[src/rtl/serial_frame_receiver.sv]
// Serial frame receiver: start bit, DATA_W data bits (LSB first), even parity, stop bit.
// Received words go to a single holding register with a valid/ready handshake.
module serial_frame_receiver #(
  parameter int DATA_W     = 8,
  parameter int BIT_CYCLES = 4
) (
  input  logic              clock,
  input  logic              reset_L,
  input  logic              serial_in,
  input  logic              data_ready,
  output logic [DATA_W-1:0] data_out,
  output logic              data_valid,
  output logic              parity_error,
  output logic              framing_error,
  output logic              overrun
);

  localparam int TW = (BIT_CYCLES > 2) ? $clog2(BIT_CYCLES) : 1;
  localparam logic [TW-1:0] HALF_M1  = TW'(BIT_CYCLES / 2 - 1);
  localparam logic [TW-1:0] FULL_M1  = TW'(BIT_CYCLES - 1);
  localparam logic [4:0]    LAST_BIT = 5'(DATA_W - 1);

  typedef enum logic [2:0] {
    IDLE   = 3'd0,
    START  = 3'd1,
    DATA   = 3'd2,
    PARITY = 3'd3,
    STOP   = 3'd4,
    BREAK  = 3'd5
  } state_t;

  state_t              state_q, state_d;
  logic [TW-1:0]       timer_q, timer_d;
  logic [4:0]          bit_cnt_q, bit_cnt_d;
  logic [DATA_W-1:0]   shift_q, shift_d;
  logic                par_bit_q, par_bit_d;
  logic [DATA_W-1:0]   data_q, data_d;
  logic                valid_q, valid_d;
  logic                perr_q, perr_d;
  logic                ferr_q, ferr_d;
  logic                ovr_q, ovr_d;

  // Even parity: a correct frame has an even number of ones over data and parity bit.
  function automatic logic parity_err(input logic [DATA_W-1:0] word, input logic par);
    return (^word) ^ par;
  endfunction

  // Next-state, bit sampling and holding-register update.
  always_comb begin
    state_d   = state_q;
    timer_d   = timer_q + TW'(1);
    bit_cnt_d = bit_cnt_q;
    shift_d   = shift_q;
    par_bit_d = par_bit_q;
    data_d    = data_q;
    perr_d    = perr_q;
    ferr_d    = ferr_q;
    ovr_d     = 1'b0;
    if (valid_q && data_ready) begin
      valid_d = 1'b0;
    end else begin
      valid_d = valid_q;
    end

    case (state_q)
      IDLE: begin
        timer_d = '0;
        if (!serial_in) begin
          state_d   = START;
          bit_cnt_d = 5'd0;
        end else begin
          state_d = IDLE;
        end
      end
      START: begin
        if (timer_q == HALF_M1) begin
          timer_d = '0;
          state_d = serial_in ? IDLE : DATA;
        end else begin
          state_d = START;
        end
      end
      DATA: begin
        if (timer_q == FULL_M1) begin
          timer_d   = '0;
          shift_d   = (shift_q >> 1) | (DATA_W'(serial_in) << (DATA_W - 1));
          bit_cnt_d = bit_cnt_q + 5'd1;
          state_d   = (bit_cnt_q == LAST_BIT) ? PARITY : DATA;
        end else begin
          state_d = DATA;
        end
      end
      PARITY: begin
        if (timer_q == FULL_M1) begin
          timer_d   = '0;
          par_bit_d = serial_in;
          state_d   = STOP;
        end else begin
          state_d = PARITY;
        end
      end
      STOP: begin
        if (timer_q == FULL_M1) begin
          timer_d = '0;
          // A full register that is not draining this edge keeps its word; the new frame is lost.
          if (valid_q && !data_ready) begin
            ovr_d = 1'b1;
          end else begin
            data_d  = shift_q;
            perr_d  = parity_err(shift_q, par_bit_q);
            ferr_d  = ~serial_in;
            valid_d = 1'b1;
          end
          state_d = serial_in ? IDLE : BREAK;
        end else begin
          state_d = STOP;
        end
      end
      BREAK: begin
        timer_d = '0;
        state_d = serial_in ? IDLE : BREAK;
      end
      default: begin
        timer_d = '0;
        state_d = IDLE;
      end
    endcase
  end

  // State and output registers, cleared asynchronously by reset_L.
  always_ff @(posedge clock or negedge reset_L) begin
    if (!reset_L) begin
      state_q   <= IDLE;
      timer_q   <= '0;
      bit_cnt_q <= 5'd0;
      shift_q   <= '0;
      par_bit_q <= 1'b0;
      data_q    <= '0;
      valid_q   <= 1'b0;
      perr_q    <= 1'b0;
      ferr_q    <= 1'b0;
      ovr_q     <= 1'b0;
    end else begin
      state_q   <= state_d;
      timer_q   <= timer_d;
      bit_cnt_q <= bit_cnt_d;
      shift_q   <= shift_d;
      par_bit_q <= par_bit_d;
      data_q    <= data_d;
      valid_q   <= valid_d;
      perr_q    <= perr_d;
      ferr_q    <= ferr_d;
      ovr_q     <= ovr_d;
    end
  end

  assign data_out      = data_q;
  assign data_valid    = valid_q;
  assign parity_error  = perr_q;
  assign framing_error = ferr_q;
  assign overrun       = ovr_q;

endmodule

[config.mk]
export PLATFORM = ihp-sg13g2
export DESIGN_NAME = serial_frame_receiver
export DESIGN_NICKNAME = d
export VERILOG_FILES = /design/src/rtl/serial_frame_receiver.sv
export SDC_FILE = /design/constraint.sdc
export NUM_CORES = 1
export LEC_CHECK = 0
export ABC_AREA = 1
export BUFFER_PORTS_ARGS = -buffer_cell sg13g2_buf_1
export CELL_PAD_IN_SITES_DETAIL_PLACEMENT = 0
export CELL_PAD_IN_SITES_GLOBAL_PLACEMENT = 1
export CORE_UTILIZATION = 44
export DETAILED_ROUTE_END_ITERATION = 10
export PLACE_DENSITY_LB_ADDON = 0.1
export SETUP_SLACK_MARGIN = 0.5
export SYNTH_ARGS = -nofsm -noshare
export SYNTH_HDL_FRONTEND = slang
export SYNTH_SLANG_ARGS = --single-unit
[constraint.sdc]
create_clock -name clock -period 2.2 [get_ports clock]
set_input_delay 0 -clock clock [delete_from_list [all_inputs] [get_ports clock]]
set_output_delay 0 -clock clock [all_outputs]
set_load 0.03 [all_outputs]
==> results of run 1 <==
flip-flops by register name, summed over array words and instances, names as in the netlist:
signal / cells
par_bit_q: 1
data_out: 8
parity_error: 1
overrun: 1
timer_q: 2
data_valid: 1
state_q: 3
bit_cnt_q: 5
shift_q: 8
framing_error: 1
worst min-delay path, stage by stage:
cell and delay [ns]:
buf_1 0.05, nand2b_1 0.09, nor2_1 0.05
power groups by stage:
stage | clock (mW) | sequential (mW) | combinational [mW]
detailed placement | 0 | 0.929 | 0.219
CTS | 0.293 | 0.920 | 0.221
finish | 0.281 | 0.921 | 0.218
floorplan | 0 | 0.924 | 0.164
global placement | 0 | 0.925 | 0.211
global route | 0.316 | 0.927 | 0.249
per-layer routing:
layer	vias up	GRT usage (%)	wire length, um	part of all wire (%)
Metal1	601	-	-	-
Metal2	479	13.2	2240	58
Metal3	11	7.05	1600	41
Metal4	0	0	36	0.93
Metal5	-	0	0	0
metrics by stage:
step | cell area, sq um | power (mW) | hold slack, ns
CTS | 2880 | 1.43 | 0.0000606
floorplan | 2610 | 1.09 | 0.0812
global placement | 2750 | 1.14 | 0.224
detailed placement | 2750 | 1.15 | 0.235
finish | 2880 | 1.42 | 0.00449
global route | 2880 | 1.49 | 0.00207
worst paths after layout:
path / startpoint / endpoint / cells after the start
setup / recovery: state_q[1]$_DFF_PN0_ / data_out[3]$_DFFE_PN0P_ / 7
hold / removal: data_ready / overrun$_DFF_PN0_ / 3
setup reg to reg: state_q[1]$_DFF_PN0_ / data_out[3]$_DFFE_PN0P_ / 7
hold reg to reg: timer_q[0]$_DFF_PN0_ / timer_q[0]$_DFF_PN0_ / 1
max in group asynchronous: reset_L / data_out[1]$_DFFE_PN0P_ / 3
min in group asynchronous: reset_L / bit_cnt_q[2]$_DFFE_PN0P_ / 1
layout make-up:
| class | count | share of cell area (%) |
|---|---|---|
| clock inverter | 1 | 0.189 |
| sequential | 31 | 52.7 |
| timing repair buffer | 24 | 6.04 |
| multi-input combinational | 101 | 31.7 |
| inverter | 23 | 4.85 |
| clock buffer | 9 | 4.53 |
cells by family (layout without fill, tap and decap cells):
kind of cell | count (synthesis) | count (layout) | share of synthesized area (%)
compound gates | 28 | 28 | 9.87
xor+xnor | 4 | 4 | 2.22
buf+inv | 25 | 57 | 6.81
flops | 31 | 31 | 58.2
mux | 1 | 1 | 0.764
simple gates | 68 | 68 | 22.2
cell usage after synthesis:
master,number,share of area [%]
nor3_2,1,0.63
a22oi_1,2,0.83
nand2_2,5,2.1
nor2b_1,1,0.35
xnor2_1,3,1.7
nor2_1,4,1.1
nand2b_1,3,1.0
buf_4,1,0.56
o21ai_1,22,7.6
nor2_2,1,0.42
a21oi_1,4,1.4
and3_1,1,0.49
inv_1,19,4.0
nor4_1,2,0.83
xor2_1,1,0.56
or3_1,1,0.49
dfrbpq_1,31,58
nand3b_1,1,0.49
buf_8,1,0.90
nand2_1,36,10
inv_4,2,0.83
nand4_1,1,0.42
inv_2,2,0.56
mux2_2,1,0.76
nand3_1,6,2.1
nor3_1,5,1.7
==> results_dict.tcl, run 1 <==
set metrics [dict create \
    nNetsFinal 194 \
    vias 1091 \
    cp.required_ns 2.28 \
    critPathKind "flop to flop" \
    via_per_inst 5.77 \
    switchingPower_mw 0.309 \
    track_usage_pct 4.86 \
    cts_setup_buffers 0 \
    yosysUniqueCellTypes 26 \
    slew_headroom_pct 87.6 \
    ys_ff_latch 31 \
    setup_viol 0 \
    critical_path.cell_chain "nor3_2 > nand2_2 > inv_2 > nand2_2 > buf_1 > buf_1 > o21ai_1" \
    rsz0062_at_grt "false" \
    numCtsBuffers 9 \
    grt.overflow.total 0 \
    drive_above_1_share_pct 11.1 \
    grt_max_degree 9 \
    die-height_um 112 \
    syn_nets 161 \
    postRouteAntennaNets 0 \
    dp_cells 179 \
    seq_area_frac_synth_pct 58.2 \
    num_io_pins 16 \
    crit_path_max_incr_delay_ns 0.23 \
    io_buffers 15 \
    p_int_mw 1.11 \
    fin_crit_ns 1.15 \
    core_area_sq_um 5770 \
    cts_max_level 3 \
    wl_per_cell_um 20.5 \
    die-area_sq_um 12600 \
    status "completed" \
    routed_wl_um 3880 \
    slowest_stage "dfrbpq_1" \
    routabilityCongestion 0.444 \
    hp-class "primary input to flop" \
    rows 20 \
    finClkSkew_ns 0.00339 \
    drc_errors 0 \
    nWellTaps 0 \
    syn_area_sq_um 2610 \
    finalSetupTns_ns 0 \
    drtIter0Drc 106 \
    worst_setup_path_end_kind "flop" \
    multiInputGateArea_sq_um 914 \
    initial_core_util_pct 45.3 \
    max_freq_ghz 0.870 \
    switching_share_pct 21.8 \
    avgSynthCellArea_sq_um 16.6 \
    worstMarginPinSlew_ns 0.311 \
    p_clk_share_pct 19.8 \
    r2r_slack_ns 1.05 \
    ir_drop_mv 4.18 \
    grt_pass1_vias 1114 \
    firstDrtPassIters 4 \
    final_core_util_pct 50.0 \
    yosys_warnings 1 \
    regArea_sq_um 1520 \
    path_max_fanout 8 \
    hpwl_um 3010 \
    cap_violations 0 \
    layout_common_cells "nand2_1, dfrbpq_1, buf_1" \
    power_density_nw_per_um2 493 \
    period_share_pct 52.2 \
    hold_violations 0 \
    syn_inst 157 \
    pre_cts_ws_ns 1.05 \
    clkTransAtPathRegs_ns 0.04 \
    antennaDiodeCount 0 \
    cp_top_family "simple AND/OR/NAND/NOR gates" \
    arrival_ns 1.23 \
    final_common_cell "nand2_1" \
    p_leak_nw 189 \
    pwr-share-comb_pct 15.4 \
    path_buf_inv 3 \
    grt_pass1_wl_um 6500 \
    antenna_found_initial 0 \
    layout_setup_ws_ns 1.05 \
    layoutNonFillerInstCount 189 \
    dieWidth_um 112 \
    drv_fanout 0 \
    clk_latency_ns 0.22 \
    cts_resized 0 \
    seq_power_share_pct 64.9 \
    cts.path.max_buffers 2 \
    cts_root_buf "buf_4" \
    cts.sinks 31 \
    postCtsHoldBufs 0 \
    maxSlewViolCount 0 \
    n_fill_cell 354 \
    critPathLaunchType "flop" \
    cts_tree "done" \
    syn_to_final_growth_pct 10.4 \
]
Note: power is estimated with default switching activity, not from simulation.
==> inputs of run 2 (changes only) <==
ABC_AREA = 0   (was 1)
CORE_UTILIZATION = 43   (was 44)
clock period = 0.9 ns   (was 2.2 ns; I/O delays follow)
==> run 2 against run 1 <==
  * Die area rose by 0.97%
  * Final area increased by 29%
  * Critical path depth shrank 1
  * The flow now finishes with violations (negative setup slack)
  * Sequential cell count unchanged
  * Utilization is 14 points higher
  * Register-to-register slack got worse by 1.1 ns
  * First-iteration DRC count down 62%
  * Wire length rose by 18%
  * Largest cell class unchanged
==> results_dict.tcl, run 2 <==
set metrics [dict create \
    status "finished, violations left" \
    violations "negative setup slack" \
    p_leak_nw 166 \
    nWellTaps 0 \
    yosys_warnings 1 \
    grt.overflow.total 0 \
    grt_pass1_vias 1163 \
    max_freq_ghz 1.05 \
    grt_max_degree 9 \
    syn_nets 121 \
    path_max_fanout 8 \
    worstMarginPinSlew_ns 0.204 \
    core_area_sq_um 5840 \
    wl_per_cell_um 22.9 \
    critPathKind "flop to flop" \
    critPathLaunchType "flop" \
    pre_cts_ws_ns -0.0528 \
    initial_core_util_pct 44.3 \
    pwr-share-comb_pct 33.4 \
    avgSynthCellArea_sq_um 22.1 \
    critical_path.cell_chain "nand2_2 > buf_2 > nor3_2 > buf_2 > buf_8 > mux2_1" \
    ir_drop_mv 11.7 \
    worst_setup_path_end_kind "flop" \
    hp-class "primary input to flop" \
    hold_slack_ns 0.0150 \
    numCtsBuffers 9 \
    r2r_slack_ns -0.05 \
    fin_crit_ns 0.953 \
    vias 1066 \
    crit_path_max_incr_delay_ns 0.20 \
    io_buffers 15 \
    placed_area_sq_um 2920 \
    track_usage_pct 5.52 \
    ys.flop_type "dfrbpq_1" \
    hpwl_um 3030 \
    slew_headroom_pct 91.9 \
    num_io_pins 16 \
    switchingPower_mw 1.13 \
    nNetsFinal 200 \
    switching_share_pct 23.7 \
    grt_pass1_wl_um 7350 \
    routabilityCongestion 0.450 \
    p_clk_share_pct 16.2 \
    routed_wl_um 4580 \
    firstDrtPassIters 4 \
    rows 20 \
    seq_area_frac_synth_pct 58.7 \
    period_share_pct 106 \
    syn_inst 117 \
    cap_violations 0 \
    postRouteAntennaNets 0 \
    synth_top_area_share_pct 58.7 \
    drc_errors 0 \
    layout_setup_ws_ns -0.0530 \
    cts.sinks 31 \
    cp.required_ns 1.01 \
    final_common_cell "buf_1" \
    power_density_nw_per_um2 1280 \
    setup_viol 24 \
    critPathMostFrequentCell "buf_2" \
    clk_latency_ns 0.22 \
    yosysUniqueCellTypes 25 \
    rsz0062_at_grt "true" \
    antennaDiodeCount 0 \
    cts_tree "done" \
    hold_violations 0 \
    p_int_mw 3.64 \
    drtIter0Drc 40 \
    drive_above_1_share_pct 43.0 \
    dieWidth_um 113 \
    seq_power_share_pct 50.4 \
    maxSlewViolCount 0 \
    drv_fanout 0 \
    antenna_found_initial 0 \
    slowest_stage "dfrbpq_2" \
    stdcell_area_sq_um 3720 \
    finClkSkew_ns 0.00370 \
    yosys-top-cells-area "dfrbpq_1, mux2_1, xnor2_1, xor2_1, nor2_1" \
    arrival_ns 1.06 \
    finalSetupTns_ns -0.794 \
    cts_root_buf "buf_4" \
    cts.path.max_buffers 2 \
    syn_area_sq_um 2590 \
    yosys-top-cells-count "dfrbpq_1, mux2_1, nor2_1, a21oi_1, xnor2_1" \
    layout_common_cells "buf_1, buf_8, mux2_1" \
    cts_max_level 3 \
    clkTransAtPathRegs_ns 0.04 \
    syn_to_final_growth_pct 43.8 \
    die-height_um 113 \
    die-area_sq_um 12700 \
    via_per_inst 5.33 \
    synth.most_common_cell "dfrbpq_1" \
    yosysTopAreaCell "dfrbpq_1" \
    ys_ff_latch 31 \
]
[run 2: path summary, 6_finish.rpt]
kind                                          start                        to  depth (start not counted)
setup / recovery               timer_q[0]$_DFF_PN0_    shift_q[2]$_DFFE_PN0P_                          6
hold / removal                           data_ready         overrun$_DFF_PN0_                          3
setup reg to reg               timer_q[0]$_DFF_PN0_    shift_q[2]$_DFFE_PN0P_                          6
hold reg to reg            bit_cnt_q[2]$_DFFE_PN0P_  bit_cnt_q[2]$_DFFE_PN0P_                          2
max in group asynchronous                   reset_L         overrun$_DFF_PN0_                          2
min in group asynchronous                   reset_L  bit_cnt_q[2]$_DFFE_PN0P_                          1
[run 2: power groups by stage]
stage	clock (mW)	combinational (mW)	sequential (mW)
after floorplan	0	0.642	2.44
after CTS	0.790	1.50	2.40
after global placement	0	0.974	2.40
after global routing	0.853	1.73	2.43
final	0.774	1.60	2.41
after detailed placement	0	0.997	2.41
[run 2: area by class of cell]
| type | count | area, sq um |
|---|---|---|
| Clock inverter | 1 | 5.44 |
| Sequential cell | 31 | 1550 |
| Fill cell | 284 | 2120 |
| Clock buffer | 14 | 167 |
| Multi-Input combinational cell | 80 | 1080 |
| Inverter | 3 | 16.3 |
| Timing Repair Buffer | 71 | 907 |
[run 2: stage by stage]
stage	power (mW)	utilization, %	std cells
final	4.78	63.7	200
after global routing	5.01	63.7	200
after CTS	4.70	61.9	193
after detailed placement	3.40	50.1	163
after global placement	3.37	50.1	163
after floorplan	3.09	-	117
[run 2: per-layer routing]
| metal | vias up | global-route usage, % | wire, um |
|---|---|---|---|
| Metal1 | 588 | - | - |
| Metal2 | 466 | 14.6 | 2720 |
| Metal3 | 12 | 8.26 | 1810 |
| Metal4 | 0 | 0 | 51 |
| Metal5 | - | 0 | 0 |
[run 2: kinds of logic (layout without fill, tap and decap cells)]
| logic type | after synthesis | in the layout | synth area share (%) |
|---|---|---|---|
| multiplexers | 20 | 20 | 14.0 |
| buffers and inverters | 6 | 89 | 3.02 |
| AO/OA/AOI/OAI | 12 | 12 | 4.28 |
| flip-flops | 31 | 31 | 58.7 |
| AND/OR/NAND/NOR | 35 | 35 | 12.7 |
| XOR/XNOR | 13 | 13 | 7.29 |
[run 2: what timing repair did]
action | 4_1_cts | 5_1_grt
resized for setup | 78 | 13
setup buffers | 15 | 7
gates cloned | 0 | 0
endpoints found under the setup margin | 43 | 51
pin swaps | 8 | 6
hold endpoints to repair | 1 | 0
[run 2: worst max-delay path: cells and delay by family, from the launching register on]
family	cells	cell delay [ns]
buffers and inverters	3	0.29
DFF	1	0.20
and+or+nand+nor	2	0.18
muxes	1	0.16
==> inputs of run 3 (changes only) <==
BUFFER_PORTS_ARGS = -buffer_cell sg13g2_buf_2   (was -buffer_cell sg13g2_buf_1)
RECOVER_POWER = 50   (was not set)
==> run 3 against run 2 <==
  * Cell count grew 0.50%
  * First-iteration DRC count rose by 83%
  * Maximum frequency decreased by 4.6%
  * Combinational power is 16% lower
  * Critical path depth decreased by 1
  * Utilization shrank 1.2 points
  * Register-to-register slack worse by 0.05 ns
  * The run still ends with negative setup slack unresolved
  * Sequential share of layout area is 0.84 points higher
  * Hold slack got worse by 0.0056 ns
  * Global-route usage decreased by 0.25 points
  * Via count grew 1.4%
  * Non-clock buffer count increased by 1
==> results_dict.tcl, run 3 (synthesis gave the netlist of run 2 again) <==
set metrics [dict create \
    hold_depth 3 \
    metal3_usage_pct 8.23 \
    p_int_mw 3.46 \
    cap_violations 0 \
    regArea_sq_um 1550 \
    track_usage_pct 5.27 \
    slowest_stage "dfrbpq_2" \
    routed_wl_um 4430 \
    wl_per_cell_um 22.0 \
    num_io_pins 16 \
    via_per_inst 5.38 \
    firstDrtPassIters 4 \
    stdcell_area_sq_um 3650 \
    antenna_found_initial 0 \
    io_buffers 15 \
    crit_start "state_q[1]$_DFF_PN0_" \
    path_buf_inv 1 \
    power_density_nw_per_um2 1240 \
    status "finished, violations left" \
    n_fill_cell 285 \
    layoutNonFillerInstCount 201 \
    postRouteAntennaNets 0 \
    power_mw 4.53 \
    grt_pass1_wl_um 7060 \
    critical_path.cell_chain "nand2b_1 > or3_2 > nor2b_2 > buf_8 > mux2_1" \
    finClkSkew_ns 0.00344 \
    cp.required_ns 1.00 \
    pre_cts_ws_ns -0.0482 \
    drive_above_1_share_pct 36.3 \
    crit_path_max_incr_delay_ns 0.21 \
    core_area_sq_um 5840 \
    hpwl_um 2960 \
    syn_to_final_growth_pct 41.2 \
    r2r_start "state_q[1]$_DFF_PN0_" \
    pwr-share-comb_pct 29.9 \
    clkTransAtPathRegs_ns 0.04 \
    period_share_pct 111 \
    use_metal4_pct 0 \
    busiest_layer "Metal2" \
    rows 20 \
    worst_setup_path_end_kind "flop" \
    fin_crit_ns 0.998 \
    antennaDiodeCount 0 \
    final_common_cell "buf_1" \
    critPathLaunchType "flop" \
    final_core_util_pct 62.5 \
    multiInputGateArea_sq_um 1040 \
    vias 1081 \
    placed_area_sq_um 2940 \
    metal2_usage_pct 13.5 \
    switchingPower_mw 1.07 \
    layout_setup_ws_ns -0.0984 \
    path_max_fanout 8 \
    worstMarginPinSlew_ns 0.223 \
    grt_max_degree 9 \
    drc_errors 0 \
    numCtsBuffers 9 \
    slew_headroom_pct 91.1 \
    p_clk_share_pct 16.9 \
    finalSetupTns_ns -1.12 \
    dp_cells 162 \
    nWellTaps 0 \
    ir_drop_mv 14.7 \
    drtIter0Drc 73 \
    violations "negative setup slack" \
    hold_violations 0 \
    maxSlewViolCount 0 \
    arrival_ns 1.10 \
    drv_fanout 0 \
    cp_top_family "simple AND/OR/NAND/NOR gates" \
    p_leak_nw 169 \
    grt_pass1_vias 1145 \
    routabilityCongestion 0.448 \
    grt.overflow.total 0 \
    min_to "overrun$_DFF_PN0_" \
    timing.rr.end "data_out[5]$_DFFE_PN0P_" \
    nNetsFinal 201 \
    critPathKind "flop to flop" \
    ff2ff_path_depth 5 \
    hold_slack_ns 0.00943 \
    rsz0062_at_grt "true" \
    cts.path.max_buffers 2 \
    r2r_slack_ns -0.1 \
    hp-start "data_ready" \
    initial_core_util_pct 44.3 \
    cts_max_level 3 \
    hp-class "primary input to flop" \
    cts_tree "done" \
    switching_share_pct 23.6 \
    die-height_um 113 \
    seq_power_share_pct 53.2 \
    dieWidth_um 113 \
    clk_latency_ns 0.21 \
    cts_root_buf "buf_4" \
    die-area_sq_um 12700 \
    setup_viol 23 \
    cts.sinks 31 \
    max_freq_ghz 1.00 \
    layout_common_cells "buf_1, mux2_1, dfrbpq_2, buf_8, dfrbpq_1" \
]
run 3: tightest hold or removal path, delay by kind of cell:
kind	cells	cell delay [ns]
and+or+nand+nor	2	0.13
buffers and inverters	1	0.05
run 3: layer usage:
layer   share of wire [%]  wire length (um)  vias to the layer above
Metal2                 57              2530                      484
Metal4               0.72                32                        0
Metal3                 42              1870                        8
Metal1                  -                 -                      589
Metal5                  0                 0                        -
run 3: worst max path at each step:
stage,to,slack (ns),depth (start not counted)
floorplan,data_out[0]$_DFFE_PN0P_,-0.03,5
global placement,data_out[4]$_DFFE_PN0P_,-0.03,5
detailed placement,data_out[6]$_DFFE_PN0P_,-0.05,5
CTS,data_out[6]$_DFFE_PN0P_,-0.04,5
global route,timer_q[1]$_DFF_PN0_,-0.14,8
finish,data_out[5]$_DFFE_PN0P_,-0.1,5
run 3: timing repair:
item	CTS	global route
setup buffers	20	4
pin swaps	7	3
gates resized for setup	53	13
endpoints found under the hold margin	1	1
endpoints found under the setup margin	43	43
run 3: power by group through the flow:
| stage | registers [mW] | logic, mW | clock network (mW) |
|---|---|---|---|
| floorplan | 2.44 | 0.642 | 0 |
| global placement | 2.40 | 0.972 | 0 |
| detailed placement | 2.42 | 0.992 | 0 |
| CTS | 2.40 | 1.20 | 0.784 |
| global route | 2.43 | 1.47 | 0.847 |
| finish | 2.41 | 1.35 | 0.765 |
run 3: layout make-up:
type                    count  area share (%)
repair buffers             72            23.9
clock buffers              14            4.57
flip-flops and latches     31            42.5
multi-input cells          80            28.4
clock inverters             1           0.149
inverters                   3           0.447
